## src/rtl/mux4_arbiter.sv

```systemverilog
// mux4_arbiter: round-robin arbiter that owns the select lines of a
// 4-to-1 mux. Requester i drives mux data input i. A grant is held for
// at most HOLD_MAX cycles and is followed by a one-cycle guard gap. The
// requester that has just released becomes the lowest priority.
//
// Ports:
//   clk_i    : sole clock, rising edge
//   rst_i    : asynchronous active-high reset
//   req_i    : request vector, req_i[i] held high while requester i wants the channel
//   gnt_o    : registered one-hot grant, all zero when no grant is active
//   s1_o     : registered mux select MSB ({s1_o,s0_o} = granted index)
//   s0_o     : registered mux select LSB
//   valid_o  : high exactly when gnt_o is non-zero
//
// State | meaning
// IDLE  | no grant, no requests seen at the last edge
// GRANT | gnt_o/valid_o asserted for index sel_q
// GAP   | one-cycle guard after a release; arbitrates at its closing edge
module mux4_arbiter #(
   parameter int HOLD_MAX = 4,
   parameter int CNT_W    = 8
) (
   input  logic       clk_i,
   input  logic       rst_i,
   input  logic [3:0] req_i,
   output logic [3:0] gnt_o,
   output logic       s1_o,
   output logic       s0_o,
   output logic       valid_o
);

   typedef enum logic [1:0] {
      ST_IDLE  = 2'd0,
      ST_GRANT = 2'd1,
      ST_GAP   = 2'd2
   } state_t;

   localparam logic [CNT_W-1:0] HOLD_C = CNT_W'(HOLD_MAX);

   state_t           state_q, state_d;
   logic [1:0]       sel_q, sel_d;
   logic [1:0]       last_q, last_d;
   logic [CNT_W-1:0] cnt_q, cnt_d;
   logic [3:0]       gnt_q, gnt_d;
   logic             valid_q, valid_d;

   logic             win_found;
   logic [1:0]       win_idx;

   // Scan starts one past base and wraps; the loop runs from the farthest
   // offset down so the nearest set bit is the last one written.
   function automatic logic [2:0] arbitrate(input logic [3:0] req, input logic [1:0] base);
      logic [1:0] idx;
      arbitrate = 3'b000;
      for (int k = 4; k >= 1; k--) begin
         idx = base + 2'(k);
         if (req[idx]) arbitrate = {1'b1, idx};
      end
   endfunction

   always_comb begin
      {win_found, win_idx} = arbitrate(req_i, last_q);
   end

   always_comb begin
      state_d = state_q;
      sel_d   = sel_q;
      last_d  = last_q;
      cnt_d   = cnt_q;
      gnt_d   = gnt_q;
      valid_d = valid_q;
      unique case (state_q)
         ST_GRANT: begin
            if (!req_i[sel_q] || cnt_q == HOLD_C) begin
               state_d = ST_GAP;
               gnt_d   = 4'b0000;
               valid_d = 1'b0;
               last_d  = sel_q;
               cnt_d   = '0;
            end else begin
               cnt_d = cnt_q + CNT_W'(1);
            end
         end
         ST_IDLE, ST_GAP: begin
            if (win_found) begin
               state_d = ST_GRANT;
               sel_d   = win_idx;
               gnt_d   = 4'b0001 << win_idx;
               valid_d = 1'b1;
               cnt_d   = CNT_W'(1);
            end else begin
               state_d = ST_IDLE;
               gnt_d   = 4'b0000;
               valid_d = 1'b0;
            end
         end
         default: begin
            state_d = ST_IDLE;
            gnt_d   = 4'b0000;
            valid_d = 1'b0;
         end
      endcase
   end

   always_ff @(posedge clk_i or posedge rst_i) begin
      if (rst_i) begin
         state_q <= ST_IDLE;
         sel_q   <= 2'd0;
         last_q  <= 2'd3;
         cnt_q   <= '0;
         gnt_q   <= 4'b0000;
         valid_q <= 1'b0;
      end else begin
         state_q <= state_d;
         sel_q   <= sel_d;
         last_q  <= last_d;
         cnt_q   <= cnt_d;
         gnt_q   <= gnt_d;
         valid_q <= valid_d;
      end
   end

   assign gnt_o   = gnt_q;
   assign valid_o = valid_q;
   assign s1_o    = sel_q[1];
   assign s0_o    = sel_q[0];

endmodule

```

## config.mk

```make
export PLATFORM = ihp-sg13g2
export DESIGN_NAME = mux4_arbiter
export DESIGN_NICKNAME = d
export VERILOG_FILES = /design/src/rtl/mux4_arbiter.sv
export SDC_FILE = /design/constraint.sdc
export NUM_CORES = 1
export LEC_CHECK = 0
export BUFFER_PORTS_ARGS = -buffer_cell sg13g2_buf_2
export CAP_MARGIN = 20
export CORE_MARGIN = 24
export CORE_UTILIZATION = 40
export DETAILED_ROUTE_END_ITERATION = 10
export SLEW_MARGIN = 5
export SYNTH_ARGS = -nofsm -noshare
export SYNTH_HDL_FRONTEND = slang
export SYNTH_SLANG_ARGS = --single-unit
export TNS_END_PERCENT = 50
```

## constraint.sdc

```tcl
create_clock -name clk_i -period 2.5 [get_ports clk_i]
set_input_delay 0.625 -clock clk_i [delete_from_list [all_inputs] [get_ports clk_i]]
set_output_delay 0.625 -clock clk_i [all_outputs]
set_load 0.005 [all_outputs]
```

# After elaboration in Yosys (flattened, before gate mapping)
# Index checks and enable logic that the tools add are counted.
totals:
  regBits: 19
  input_bits: 6
  elab_cells: 55
classes:
  n_addsub: 4
  order_cmp: 5
  n_eq_ne: 5
  shift: 1
  n_mux: 26
  reduce_logical: 8
op_table:
  columns: ["operator", "n"]
  rows:
  - ["8-bit two-way mux", 2]
  - ["8-bit case mux with 2 select lines", 1]
  - ["2-bit by 3-bit < comparator with 1-bit output (second input constant)", 5]
  - ["3-bit two-way mux", 4]
  - ["1-bit binary-select mux with 2-bit select", 5]
  - ["8-bit by 1-bit adder with 8-bit output (second input constant)", 1]
  - ["8-bit by 3-bit == test with 1-bit output (second input constant)", 1]
  - ["1-bit two-way mux", 8]
  - ["4-bit two-way mux", 2]
  - ["4-bit case mux with 2 select lines", 1]
  - ["2-bit AND reduction", 3]
  - ["2-bit adder (second input constant)", 2]
  - ["2-bit != test (second input constant)", 2]
  - ["2-bit case mux with 2 select lines", 1]
  - ["1-bit by 2-bit left shift with 4-bit output (first input constant)", 1]
  - ["2-bit by 1-bit adder with 2-bit output (second input constant)", 1]
  - ["2-bit by 1-bit == test with 1-bit output (second input constant)", 1]
  - ["2-bit == test (second input constant)", 1]
  - ["2-bit zero test", 1]
  - ["2-bit two-way mux", 1]
  - ["1-bit case mux with 2 select lines", 1]
  - ["2-bit nonzero test", 1]
  - ["2-bit OR reduction", 1]
  - ["1-bit zero test", 1]
  - ["1-bit logical OR", 1]

# Logic depth before layout (Yosys ltp)
# Gate-level depths: netlist of run 1.
logic_depth:
  depth_word: 9
  mapped_depth: 7
  depth_no_buf: 5

# Worst setup path before layout of run 1
# Ideal clock, no wire load.
synth_path:
  path_type: "input-to-reg"
  start: "input req_i[2]"
  end: "register cnt_q[6]"
  setup_ns: 0.128
  arrival_time_ns: 1.234
  required_ns: 2.372
  path_slack_ns: 1.137
  cell_stages: 6
  path_buffers: 1
  cell_sequence: "mux4_1 inv_2 nor3_2 buf_8 nand3b_1 o21ai_1"
synth_between:
  elab_chain_cells: 8
  word_cells_on_any_way: 20
  cone_classes: "1 x eq/ne; 16 x mux; 3 x reduce/logical"
synth_lines:
  columns: ["element", "line", "source"]
  rows:
  - ["start, declared", "25", "input logic [3:0] req_i,"]
  - ["1-bit binary-select mux with 2-bit select", "57", "if (req[idx]) arbitrate = {1'b1, idx};"]
  - ["1-bit two-way mux (not written as such)", "57", null]
  - ["3-bit two-way mux (4 in series)", "57", null]
  - ["2-bit != test (no source line)", null, null]
  - ["2-bit AND reduction (no source line)", null, null]
  - ["end signal, assigned", "117", "cnt_q <= cnt_d;"]
  - ["end, declared", "43", "logic [CNT_W-1:0] cnt_q, cnt_d;"]
# Several ways; a longest one is shown, not always the timed one. The select of a mux whose other input is x is not followed.
# A chain may end at the register's enable or synchronous reset.

# Final worst setup path of run 1
layout_path:
  start: "input req_i[3]"
  end: "register cnt_q[5]"
# The elaborated chain is that of the path after synthesis.

==> key figures, run 1 <==
Outcome
  • Outcome: finished clean

Clock tree
  • Clock Sinks: 18
  • CTS buffer count: 5
  • Max Root-Sink Buffers: 2
  • CTS tree: built
  • # hold bufs at CTS: 0
  • Post-CTS sizing: 0
  • Reg clk slew, reported paths: around 0.06 ns
  • H-tree depth: 2
  • Clock root buffer: buf_2
  • Clock latency on the worst-skew pair: 0.19 ns
  • Post-CTS Setup Bufs: 0

Synth
  • Net count after synthesis: 109
  • Synthesis Warnings: 1
  • Ys flop type: dfrbpq_1
  • Synth unique cells: 27
  • Mean Syn Cell Area: 17.2 sq um
  • Compound-Gate Fraction of Synth Area: a little over an eighth
  • Mux share of post-synthesis cell area: between 5 and 6%
  • Synth Instances: 103
  • Simple-gate share of the synthesized area: between 20% and 30%
  • Synthesized cell area: roughly 0.0018 sq mm
  • XOR/XNOR Fraction of Synth Area: 0%
  • Yosys reg bits: 18
  • Largest family of logic cells by synthesized area: simple AND/OR/NAND/NOR gates
  • Sequential area share after synthesis: 49.8%

STA
  • Period utilization: between 60% and 70%
  • Fin. max-slew vios: 0
  • Setup TNS: 0 ns
  • Slack of the critical path: a little under 1 ns
  • Fmax: roughly 660 MHz
  • Hold Vio Cnt, Final: 0
  • RSZ-0062 raised after global routing: false
  • Fin crit period: 1.52 ns
  • Hold WS: 0.299 ns
  • Final Skew: between 0.01 and 0.015 ns
  • Final setup viols: 0
  • Actual slew at the worst max-slew pin: 0.317 ns
  • Slew margin rel.: between 80 and 90%
  • Max-fanout violation count: 0

Drt
  • Starting DRT DRC Count: between 70 and 80
  • WL/cell: approximately 25 um
  • Avg Vias per Cell: roughly 6.4
  • # DRC: 0
  • Routed vias: 796
  • TritonRoute pass-1 iters: 4
  • Post-DRT Antenna Nets: 0
  • Drt total wl: 3120 um

Floorplan
  • Die area: between 0.01 and 0.015 sq mm
  • Die Y: about 110 um
  • Core ar.: 0.00401 sq mm
  • Horiz. Die Dim: between 100 and 150 um
  • Num rows: 16
  • Starting density of the core: about 44%
  • # IOs: 13
  • Tap cells: 0

Power and ir drop
  • Switch share: between 20% and 30%
  • Pwr dens: slightly above 500 mW/mm^2
  • Combinational share of power: 30.7%
  • Sequential fraction of design power: 58.3%
  • Switching Power: about 0.28 mW
  • Clock power share: 11.1%
  • LEAKAGE: around 130 nW
  • VDD IR max: 5.34 mV
  • Cell Int Power: about 0.70 mW

Global route
  • First-pass GRT wire length: around 5200 um
  • Largest net degree at the start of global routing: 9
  • Overall global routing resource usage: around 3.7%
  • Overflow after GRT: 0
  • Antenna violations before repair: 0
  • Number of global-route vias before repair: ~800

Setup path
  • Flop-to-flop setup slack: 1.23 ns
  • Crit path launch type: input port
  • Required @ worst endpoint: 2.57 ns
  • CP Capture Type: flip-flop
  • CP max FO: 8
  • Depth of the most critical reg-to-reg path: 6
  • Critical-path top delay cell: buf_1
  • Crit-path cells: buf_2, mux4_1, inv_2, nor3_2, buf_1, nand4_1, o21ai_1
  • Worst Path Arrival: around 1.6 ns
  • Critical Path Max Stage Delay: 0.22 ns
  • Critical path class: in -> reg

Flow run
  • Max_cap viols: 0

Placed design
  • I/O Buffers: 12
  • Pre-CTS setup slack: around 0.79 ns
  • DP Wirelength: 2370 um
  • Number of instances in the placed design: 117
  • Final GP Congestion: ~0.46

Hold path
  • Hold WC Path Type: reg -> reg
  • WHS Path Cells: 2

Layout
  • Ant diodes: 0
  • Final nets: 130
  • Share of layout cells above drive strength 1: slightly below 20%
  • Final non-filler cell total: between 100 and 150
  • Area Growth Syn to Fin: 8.31%
power by group through the flow:
stage | Sequential (mW) | Combinational (mW) | Clock, mW
floorplan | 0.564 | 0.237 | 0
global placement | 0.575 | 0.290 | 0
detailed placement | 0.579 | 0.298 | 0
CTS | 0.572 | 0.302 | 0.111
global route | 0.582 | 0.335 | 0.124
finish | 0.571 | 0.301 | 0.108
critical path, delay by kind of cell:
| kind | cells | cell delay (ns) |
|---|---|---|
| buf+inv | 3 | 0.36 |
| simple gates | 2 | 0.32 |
| mux | 1 | 0.21 |
| compound gates | 1 | 0.06 |
worst paths after layout:
path	from	end
min in group asynchronous	rst_i	gnt_o[0]
max reg2reg	sel_q[0]	cnt_q[5]
min reg2reg	gnt_o[0]	gnt_o[0]
min	gnt_o[0]	gnt_o[0]
max	req_i[3]	cnt_q[5]
max in group asynchronous	rst_i	cnt_q[0]
stage by stage:
stage,area [sq um],power [mW],utilization (%)
floorplan,1770,0.801,-
global placement,1860,0.865,46.4
detailed placement,1860,0.878,46.4
CTS,1920,0.985,47.8
global route,1920,1.04,47.8
finish,1920,0.981,47.8
cell type report:
class / instances / area (sq um)
clock buffer: 5 / 45.4
multi-input combinational: 72 / 777
sequential: 18 / 882
clock inverter: 2 / 10.9
fill: 252 / 2090
timing repair buffer: 16 / 138
inverter: 11 / 63.5
cell usage in the layout, fill, tap and decap left out, drive strengths merged, types with 3 or more instances in the layout:
cell type and count:
a21oi 9, buf 21, dfrbpq 18, inv 13
mux2 3, nand2 10, nand2b 5, nand3b 6
nor2 5, nor2b 3, nor3 3, o21ai 8
or2 4
synth_stat cells (2+ instances only):
master	number	area share, %
nand3_1	2	1.0
a21oi_1	8	4.1
nand3b_1	6	4.3
mux2_1	3	3.1
or2_1	4	2.1
nor3_2	2	1.8
nand2b_1	5	2.6
a21o_1	2	1.4
nand4_1	2	1.2
buf_8	2	2.7
o21ai_1	8	4.1
dfrbpq_1	18	50
inv_1	9	2.8
nand2_1	10	4.1
a22oi_1	2	1.2
inv_2	2	0.82
nor2_1	5	2.1
a221oi_1	2	1.6
nor2b_1	3	1.5
registers in the layout, indices dropped and copies added (netlist names):
name / cells
cnt_q: 8
gnt_o: 4
last_q: 2
sel_q: 2
state_q: 1
valid_o: 1
per-layer routing:
metal / GRT usage, % / wire length, um / up-vias
Metal5: 0 / 0 / -
Metal4: 0 / 69 / 0
Metal3: 5.96 / 1380 / 22
Metal2: 9.27 / 1670 / 359
Metal1: - / - / 415
logic make-up after synthesis:
group                  after synthesis
buffers and inverters               13
AOI/OAI and AO/OA                   23
and+or+nand+nor                     45
muxes                                4
DFF                                 18
Power figures use the tool's default switching activity.
==> run 2: changes to the inputs <==
--- a/config.mk
+++ b/config.mk
@@ -5,6 +5,7 @@
 export SDC_FILE = /design/constraint.sdc
 export NUM_CORES = 1
 export LEC_CHECK = 0
+export ABC_AREA = 1
 export BUFFER_PORTS_ARGS = -buffer_cell sg13g2_buf_2
 export CAP_MARGIN = 20
 export CORE_MARGIN = 24
==> constraint.sdc (replaced) <==
create_clock -name clk_i -period 1.5 [get_ports clk_i]
set_input_delay 0.375 -clock clk_i [delete_from_list [all_inputs] [get_ports clk_i]]
set_output_delay 0.375 -clock clk_i [all_outputs]
set_load 0.005 [all_outputs]
==> run 2 against run 1 <==
Critical path depth is 3 higher; non-clock buffer count is 1 higher; total power is 110% higher; cell count is 56% higher; via count is 37% higher; clock skew is 0.0060 ns lower; global-route usage is 0.15 points lower; largest cell class is now multi-input combinational cells.
==> key figures, run 2 <==
Clock tree
  • Clock Sinks: 18 (unchanged)
  • CTS buffer count: 5 (unchanged)
  • Clock root buffer: buf_4 (was buf_2)
  • CTS tree: built (unchanged)
  • Post-CTS sizing: 0 (unchanged)
  • Max Root-Sink Buffers: 2 (unchanged)
  • Clock latency on the worst-skew pair: 0.19 ns (about the same)
  • Reg clk slew, reported paths: 0.04 ns (was 0.06 ns)
  • Post-CTS Setup Bufs: 0 (unchanged)
  • H-tree depth: 2 (unchanged)
  • # hold bufs at CTS: 0 (unchanged)

Synth
  • Synthesized cell area: 0.00218 sq mm (was 0.00177 sq mm)
  • Yosys reg bits: 18 (unchanged)
  • Net count after synthesis: 178 (was 109)
  • Synthesis Warnings: 1 (unchanged)
  • Ys flop type: dfrbpq_1 (unchanged)
  • Most frequent cell after synthesis: nand2_1 (was dfrbpq_1)
  • Sequential area share after synthesis: 40.4% (was 49.8%)
  • Synth Instances: 172 (was 103)
  • Mean Syn Cell Area: 12.7 sq um (was 17.2 sq um)
  • Top cells by count, synth: nand2_1 (55), inv_1 (25), dfrbpq_1 (18) (was dfrbpq_1 (18), nand2_1 (10), inv_1 (9))
  • Synth area leader: dfrbpq_1 (unchanged)
  • Synth unique cells: 18 (was 27)
  • Top cells by area, synth: dfrbpq_1 (40%), nand2_1 (18%), nand2_2 (7.5%) (was dfrbpq_1 (50%), nand3b_1 (4.3%), a21oi_1 (4.1%))
  • Yosys top cell area share: 40.4% (was 49.8%)

Floorplan
  • Tap cells: 0 (unchanged)
  • Die area: 0.0149 sq mm (was 0.0131 sq mm)
  • Horiz. Die Dim: 122 um (was 115 um)
  • Core ar.: 0.00500 sq mm (was 0.00401 sq mm)
  • Starting density of the core: 43.7% (was 44.2%)
  • # IOs: 13 (unchanged)
  • Num rows: 18 (was 16)
  • Die Y: 122 um (was 115 um)

Drt
  • Drt total wl: 3580 um (was 3120 um)
  • WL Metal4: 45 um (was 69 um)
  • Metal2 WL: 1790 um (was 1670 um)
  • Starting DRT DRC Count: 52 (was 71)
  • Routed vias: 1091 (was 796)
  • Post-DRT Antenna Nets: 0 (unchanged)
  • TritonRoute pass-1 iters: 4 (unchanged)
  • # DRC: 0 (unchanged)
  • WL/cell: 18.5 um (was 25.1 um)
  • WL Metal3: 1750 um (was 1380 um)
  • Avg Vias per Cell: 5.62 (was 6.42)

Setup path
  • Critical Path Max Stage Delay: 0.29 ns (was 0.22 ns)
  • CP dominant cell by count: nand2_2
  • Critical-path top delay cell: dfrbpq_1 (was buf_1)
  • Critical path class: reg -> reg (was in -> reg)
  • Crit-path cells: buf_1, nand2_2, nand2_2, nor2_2, nand2_2, nand2_2, nand2_2, buf_1, nand3_1, o21ai_1 (was buf_2, mux4_1, inv_2, nor3_2, buf_1, nand4_1, o21ai_1)
  • CP Depth: 10 (was 7)
  • Crit path launch type: flip-flop (was input port)
  • CP Capture Type: flip-flop (unchanged)
  • Depth of the most critical reg-to-reg path: 10 (was 6)
  • CP top delay family: simple AND/OR/NAND/NOR gates (was buffers and inverters)
  • Worst Path Arrival: 1.37 ns (was 1.58 ns)
  • Required @ worst endpoint: 1.56 ns (was 2.57 ns)
  • Buf/Inv on CP: 2 (was 3)
  • CP max FO: 8 (unchanged)

Global route
  • First-pass GRT wire length: 5740 um (was 5160 um)
  • Overflow after GRT: 0 (unchanged)
  • Overall global routing resource usage: 3.56% (was 3.71%)
  • Largest net degree at the start of global routing: 9 (unchanged)
  • Number of global-route vias before repair: 1061 (was 797)
  • Antenna violations before repair: 0 (unchanged)

Power and ir drop
  • Combinational share of power: 41.9% (was 30.7%)
  • Switching Power: 0.765 mW (was 0.279 mW)
  • Clock power share: 11.9% (was 11.1%)
  • Switch share: 37.6% (was 28.4%)
  • Sequential fraction of design power: 46.2% (was 58.3%)
  • VDD IR max: 7.68 mV (was 5.34 mV)
  • Pwr dens: 868 mW/mm^2 (was 512 mW/mm^2)
  • Cell Int Power: 1.27 mW (was 0.701 mW)
  • Total power: 2.03 mW (was 0.981 mW)
  • LEAKAGE: 171 nW (was 135 nW)

Layout
  • Area Growth Syn to Fin: 7.32% (was 8.31%)
  • Reg with most FFs: cnt_q (unchanged)
  • Final nets: 200 (was 130)
  • Commonest non-fill, non-tap cell in the layout: nand2_1 (was dfrbpq_1)
  • Share of layout cells above drive strength 1: 20.1% (was 19.4%)
  • Ant diodes: 0 (unchanged)
  • Post-layout util: 46.9% (was 47.8%)
  • Largest register FFs: 8 (unchanged)
  • Most frequent cells in the layout: nand2_1 (55), inv_1 (27), dfrbpq_1 (18) (was dfrbpq_1 (18), buf_2 (17), inv_1 (11))

STA
  • Hold Vio Cnt, Final: 0 (unchanged)
  • Final setup viols: 0 (unchanged)
  • Period utilization: about 87%
  • Max-fanout violation count: 0 (unchanged)
  • RSZ-0062 raised after global routing: false (unchanged)
  • Actual slew at the worst max-slew pin: 0.192 ns (was 0.317 ns)
  • Fin crit period: between 1 and 1.5 ns
  • Slew margin rel.: 92.3% (was 87.3%)
  • Fin. max-slew vios: 0 (unchanged)
  • Final Skew: 0.00451 ns (was 0.0105 ns)
  • Fmax: approximately 760 MHz
  • Setup TNS: 0 ns (unchanged)

Placed design
  • Final GP Congestion: 0.468 (was 0.461)
  • DP Wirelength: 2860 um (was 2370 um)
  • I/O Buffers: 12 (unchanged)

Flow run
  • Max_cap viols: 0 (unchanged)

Hold path
  • Hold WC Path Type: reg -> reg (unchanged)
  • WHS Path Cells: 2 (unchanged)

Outcome
  • Outcome: finished clean (unchanged)
## run 2: cell types whose count changed in the layout (fill, tap and decap cells not counted), moves of 6 or more
| cell | before | now |
|---|---|---|
| a21oi_1 | 8 | 15 |
| inv_1 | 11 | 27 |
| nand2_2 | 0 | 15 |
| nor2_1 | 5 | 12 |
| nand2_1 | 10 | 55 |
| nand3_1 | 2 | 8 |
| nand3b_1 | 6 | 0 |
## run 2: cell type report
class	count	area, sq um
fillers	324	2650
repair buffers	17	145
flip-flops and latches	18	882
clock buffers	5	72.6
multi-input cells	126	1090
inverters	26	147
clock inverters	2	10.9
## run 2: metal layers
| metal | share of wire (%) | up-vias | track usage, % |
|---|---|---|---|
| Metal5 | 0 | - | 0 |
| Metal4 | 1.3 | 0 | 0 |
| Metal3 | 49 | 15 | 6.10 |
| Metal2 | 50 | 486 | 8.37 |
| Metal1 | - | 590 | - |
## run 2: worst register-to-register path: cells and delay by family (launching register included)
kind,cells,stage delay (ns)
AND/OR/NAND/NOR,7,0.49
buffers and inverters,2,0.34
flip-flops,1,0.29
AO/OA/AOI/OAI,1,0.05
## run 2: worst paths after layout
path                            from        end  slack (ns)
max                        last_q[0]   cnt_q[7]        0.19
min                         cnt_q[3]   cnt_q[3]        0.29
max reg2reg                last_q[0]   cnt_q[7]        0.19
min reg2reg                 cnt_q[3]   cnt_q[3]        0.29
max in group asynchronous      rst_i   sel_q[0]        0.78
min in group asynchronous      rst_i  last_q[1]        0.47
## run 2: stage by stage
stage               cell area, sq um  setup WS [ns]  cells  hold slack (ns)
floorplan                       2180          0.424    172            0.266
global placement                2260          0.199    187            0.281
detailed placement              2260          0.170    187            0.284
CTS                             2340          0.189    194            0.298
global route                    2340         0.0510    194            0.309
finish                          2340          0.192    194            0.291
## run 2: power groups by stage
stage          logic (mW)  registers, mW  clock network [mW]
4_1_cts             0.853          0.941               0.245
5_1_grt             0.980          0.956               0.263
6_report            0.853          0.939               0.241
3_3_place_gp        0.827          0.945                   0
2_1_floorplan       0.733          0.924                   0
3_5_place_dp        0.849          0.947                   0
## run 2: cells by family (layout without fill, tap and decap cells)
| kind of cell | Yosys count | in the layout | synth area share, % |
|---|---|---|---|
| XOR/XNOR | 3 | 3 | 2.00 |
| AND/OR/NAND/NOR | 99 | 99 | 37.4 |
| buffers and inverters | 28 | 50 | 9.89 |
| flip-flops | 18 | 18 | 40.4 |
| AO/OA/AOI/OAI | 24 | 24 | 10.3 |
==> run 3: changes to the inputs <==
--- a/config.mk
+++ b/config.mk
@@ -11,6 +11,7 @@
 export CORE_MARGIN = 24
 export CORE_UTILIZATION = 40
 export DETAILED_ROUTE_END_ITERATION = 10
+export GPL_TIMING_DRIVEN = 1
 export SLEW_MARGIN = 5
 export SYNTH_ARGS = -nofsm -noshare
 export SYNTH_HDL_FRONTEND = slang
==> constraint.sdc (replaced) <==
create_clock -name clk_i -period 1.5 [get_ports clk_i]
set_input_delay 0.15 -clock clk_i [delete_from_list [all_inputs] [get_ports clk_i]]
set_output_delay 0.15 -clock clk_i [all_outputs]
set_load 0.005 [all_outputs]
==> run 3 against run 2 <==
Sequential power is essentially flat; flip-flop and latch count is the same; cell count is the same; count of clock-buffer cells in the layout is the same; setup slack gained 0.053 ns; sequential share of layout area is the same; utilization is the same; register-to-register slack gained 0.05 ns; clock skew shrank 0.0016 ns; global-route usage grew 0.15 points; fmax grew 4.2%; first-iteration DRC count shrank 12%; critical path type unchanged; largest cell class unchanged; highest routed layer unchanged.
==> key figures, run 3 (synthesized netlist as in run 2, its figures left out) <==
Layout
  • Share of layout cells above drive strength 1: 20.1% (unchanged)
  • Ant diodes: 0 (unchanged)
  • Post-layout util: 46.9% (unchanged)
  • Final Cell Area: 0.00234 sq mm (unchanged)
  • Area Growth Syn to Fin: 7.32% (unchanged)
  • Final non-filler cell total: 194 (unchanged)
  • Most frequent cells in the layout: nand2_1 (55), inv_1 (27), dfrbpq_1 (18) (unchanged)
  • Largest register FFs: 8 (unchanged)
  • Reg with most FFs: cnt_q (unchanged)
  • Commonest non-fill, non-tap cell in the layout: nand2_1 (unchanged)
  • Final nets: 200 (unchanged)

Clock tree
  • Post-CTS Setup Bufs: 0 (unchanged)
  • CTS tree: built (unchanged)
  • Clock Sinks: 18 (unchanged)
  • Clock root buffer: buf_4 (unchanged)
  • Reg clk slew, reported paths: 0.04 ns (about the same)
  • CTS buffer count: 5 (unchanged)
  • # hold bufs at CTS: 0 (unchanged)
  • Post-CTS sizing: 0 (unchanged)
  • Clock latency on the worst-skew pair: 0.19 ns (about the same)
  • Max Root-Sink Buffers: 2 (unchanged)
  • H-tree depth: 2 (unchanged)

STA
  • Final Skew: 0.00293 ns (was 0.00451 ns)
  • Fin crit period: 1.26 ns (was 1.31 ns)
  • RSZ-0062 raised after global routing: false (unchanged)
  • Hold Vio Cnt, Final: 0 (unchanged)
  • Hold WS: 0.291 ns (about the same)
  • Fin. max-slew vios: 0 (unchanged)
  • Max-fanout violation count: 0 (unchanged)
  • Fmax: 797 MHz (was 765 MHz)
  • Actual slew at the worst max-slew pin: 0.207 ns (was 0.192 ns)
  • Setup TNS: 0 ns (unchanged)
  • Final setup viols: 0 (unchanged)
  • Slew margin rel.: 91.8% (was 92.3%)
  • Period utilization: 83.7% (was 87.2%)

Drt
  • # DRC: 0 (unchanged)
  • Drt total wl: 3600 um (was 3580 um)
  • Avg Vias per Cell: 5.39 (was 5.62)
  • Post-DRT Antenna Nets: 0 (unchanged)
  • WL/cell: 18.6 um (was 18.5 um)
  • Starting DRT DRC Count: 46 (was 52)
  • Routed vias: 1045 (was 1091)
  • TritonRoute pass-1 iters: 4 (unchanged)

Power and ir drop
  • VDD IR max: 5.62 mV (was 7.68 mV)
  • Switch share: 37.3% (was 37.6%)
  • Sequential fraction of design power: 46.6% (was 46.2%)
  • Cell Int Power: 1.27 mW (about the same)
  • Combinational share of power: 41.7% (was 41.9%)
  • Clock power share: 11.7% (was 11.9%)
  • Switching Power: 0.754 mW (was 0.765 mW)
  • Pwr dens: 863 mW/mm^2 (was 868 mW/mm^2)
  • LEAKAGE: 171 nW (about the same)

Global route
  • Largest net degree at the start of global routing: 9 (unchanged)
  • Antenna violations before repair: 0 (unchanged)
  • First-pass GRT wire length: 6000 um (was 5740 um)
  • Overflow after GRT: 0 (unchanged)
  • Number of global-route vias before repair: 1075 (was 1061)
  • Overall global routing resource usage: 3.71% (was 3.56%)

Outcome
  • Outcome: finished clean (unchanged)

Setup path
  • Reg2reg end: cnt_q[3] (was cnt_q[7])
  • Worst Path Arrival: 1.33 ns (was 1.37 ns)
  • Critical path class: reg -> reg (unchanged)
  • Crit path launch type: flip-flop (unchanged)
  • Flop-to-flop setup slack: 0.24 ns (was 0.19 ns)
  • CP Capture Type: flip-flop (unchanged)
  • Required @ worst endpoint: 1.57 ns (was 1.56 ns)
  • Reg2Reg Launch Point: last_q[0] (unchanged)
  • CP max FO: 8 (unchanged)
  • Depth of the most critical reg-to-reg path: 10 (unchanged)

Hold path
  • Min-delay src: cnt_q[4] (was cnt_q[3])
  • Worst Hold End: cnt_q[4] (was cnt_q[3])
  • WHS Path Cells: 2 (unchanged)
  • Hold WC Path Type: reg -> reg (unchanged)

Placed design
  • I/O Buffers: 12 (unchanged)
  • Number of instances in the placed design: 187 (unchanged)
  • Final GP Congestion: 0.463 (was 0.468)
  • DP Wirelength: 2960 um (was 2860 um)
  • Post-DP Area: 0.00226 sq mm (unchanged)

Floorplan
  • Core ar.: 0.00500 sq mm (unchanged)
  • Tap cells: 0 (unchanged)
  • Starting density of the core: 43.7% (unchanged)
  • # IOs: 13 (unchanged)
  • Num rows: 18 (unchanged)
  • Die Y: 122 um (unchanged)
  • Die area: 0.0149 sq mm (unchanged)
  • Horiz. Die Dim: 122 um (unchanged)

Flow run
  • Max_cap viols: 0 (unchanged)
[run 3: cell counts in the layout (fill, tap and decap cells not counted)]
No cell type changed its count.
[run 3: area by class of cell]
type | instances | area [sq um]
Clock buffer | 5 | 72.6
Clock inverter | 2 | 10.9
Fill cell | 329 | 2650
Inverter | 26 | 147
Multi-Input combinational cell | 126 | 1090
Sequential cell | 18 | 882
Timing Repair Buffer | 17 | 145
[run 3: worst max path at each step]
stage,startpoint,to,cells past startpoint
3_3_place_gp,last_q[0],cnt_q[4],10
3_5_place_dp,last_q[0],cnt_q[3],10
5_1_grt,last_q[0],gnt_o[1],9
4_1_cts,last_q[0],cnt_q[3],10
2_1_floorplan,last_q[0],cnt_q[6],11
6_report,last_q[0],cnt_q[3],10
[run 3: worst max-delay path, cell delays in order (launching register included)]
cell      delay [ns]
dfrbpq_1        0.30
inv_4           0.08
nand2_1         0.07
nand2_2         0.08
nor2_2          0.09
nand2_2         0.06
nand2_2         0.07
nand2_2         0.11
buf_1           0.15
a21oi_1         0.09
nor2_1          0.05
[run 3: routing by layer]
layer	GRT usage [%]	up-vias	routed length, um
Metal1	-	593	-
Metal2	8.57	433	1810
Metal3	6.45	19	1710
Metal4	0.0647	0	78
Metal5	0	-	0
[run 3: power by group through the flow]
stage	registers, mW	logic [mW]	clock network (mW)
CTS	0.942	0.853	0.245
global route	0.955	0.982	0.269
global placement	0.949	0.825	0
detailed placement	0.950	0.849	0
floorplan	0.924	0.733	0
finish	0.941	0.844	0.236
[run 3: through the flow]
stage | worst slack [ns] | total power, mW
after global routing | 0.114 | 2.21
after detailed placement | 0.253 | 1.80
after floorplan | 0.494 | 1.66
after CTS | 0.251 | 2.04
after global placement | 0.320 | 1.77
final | 0.245 | 2.02
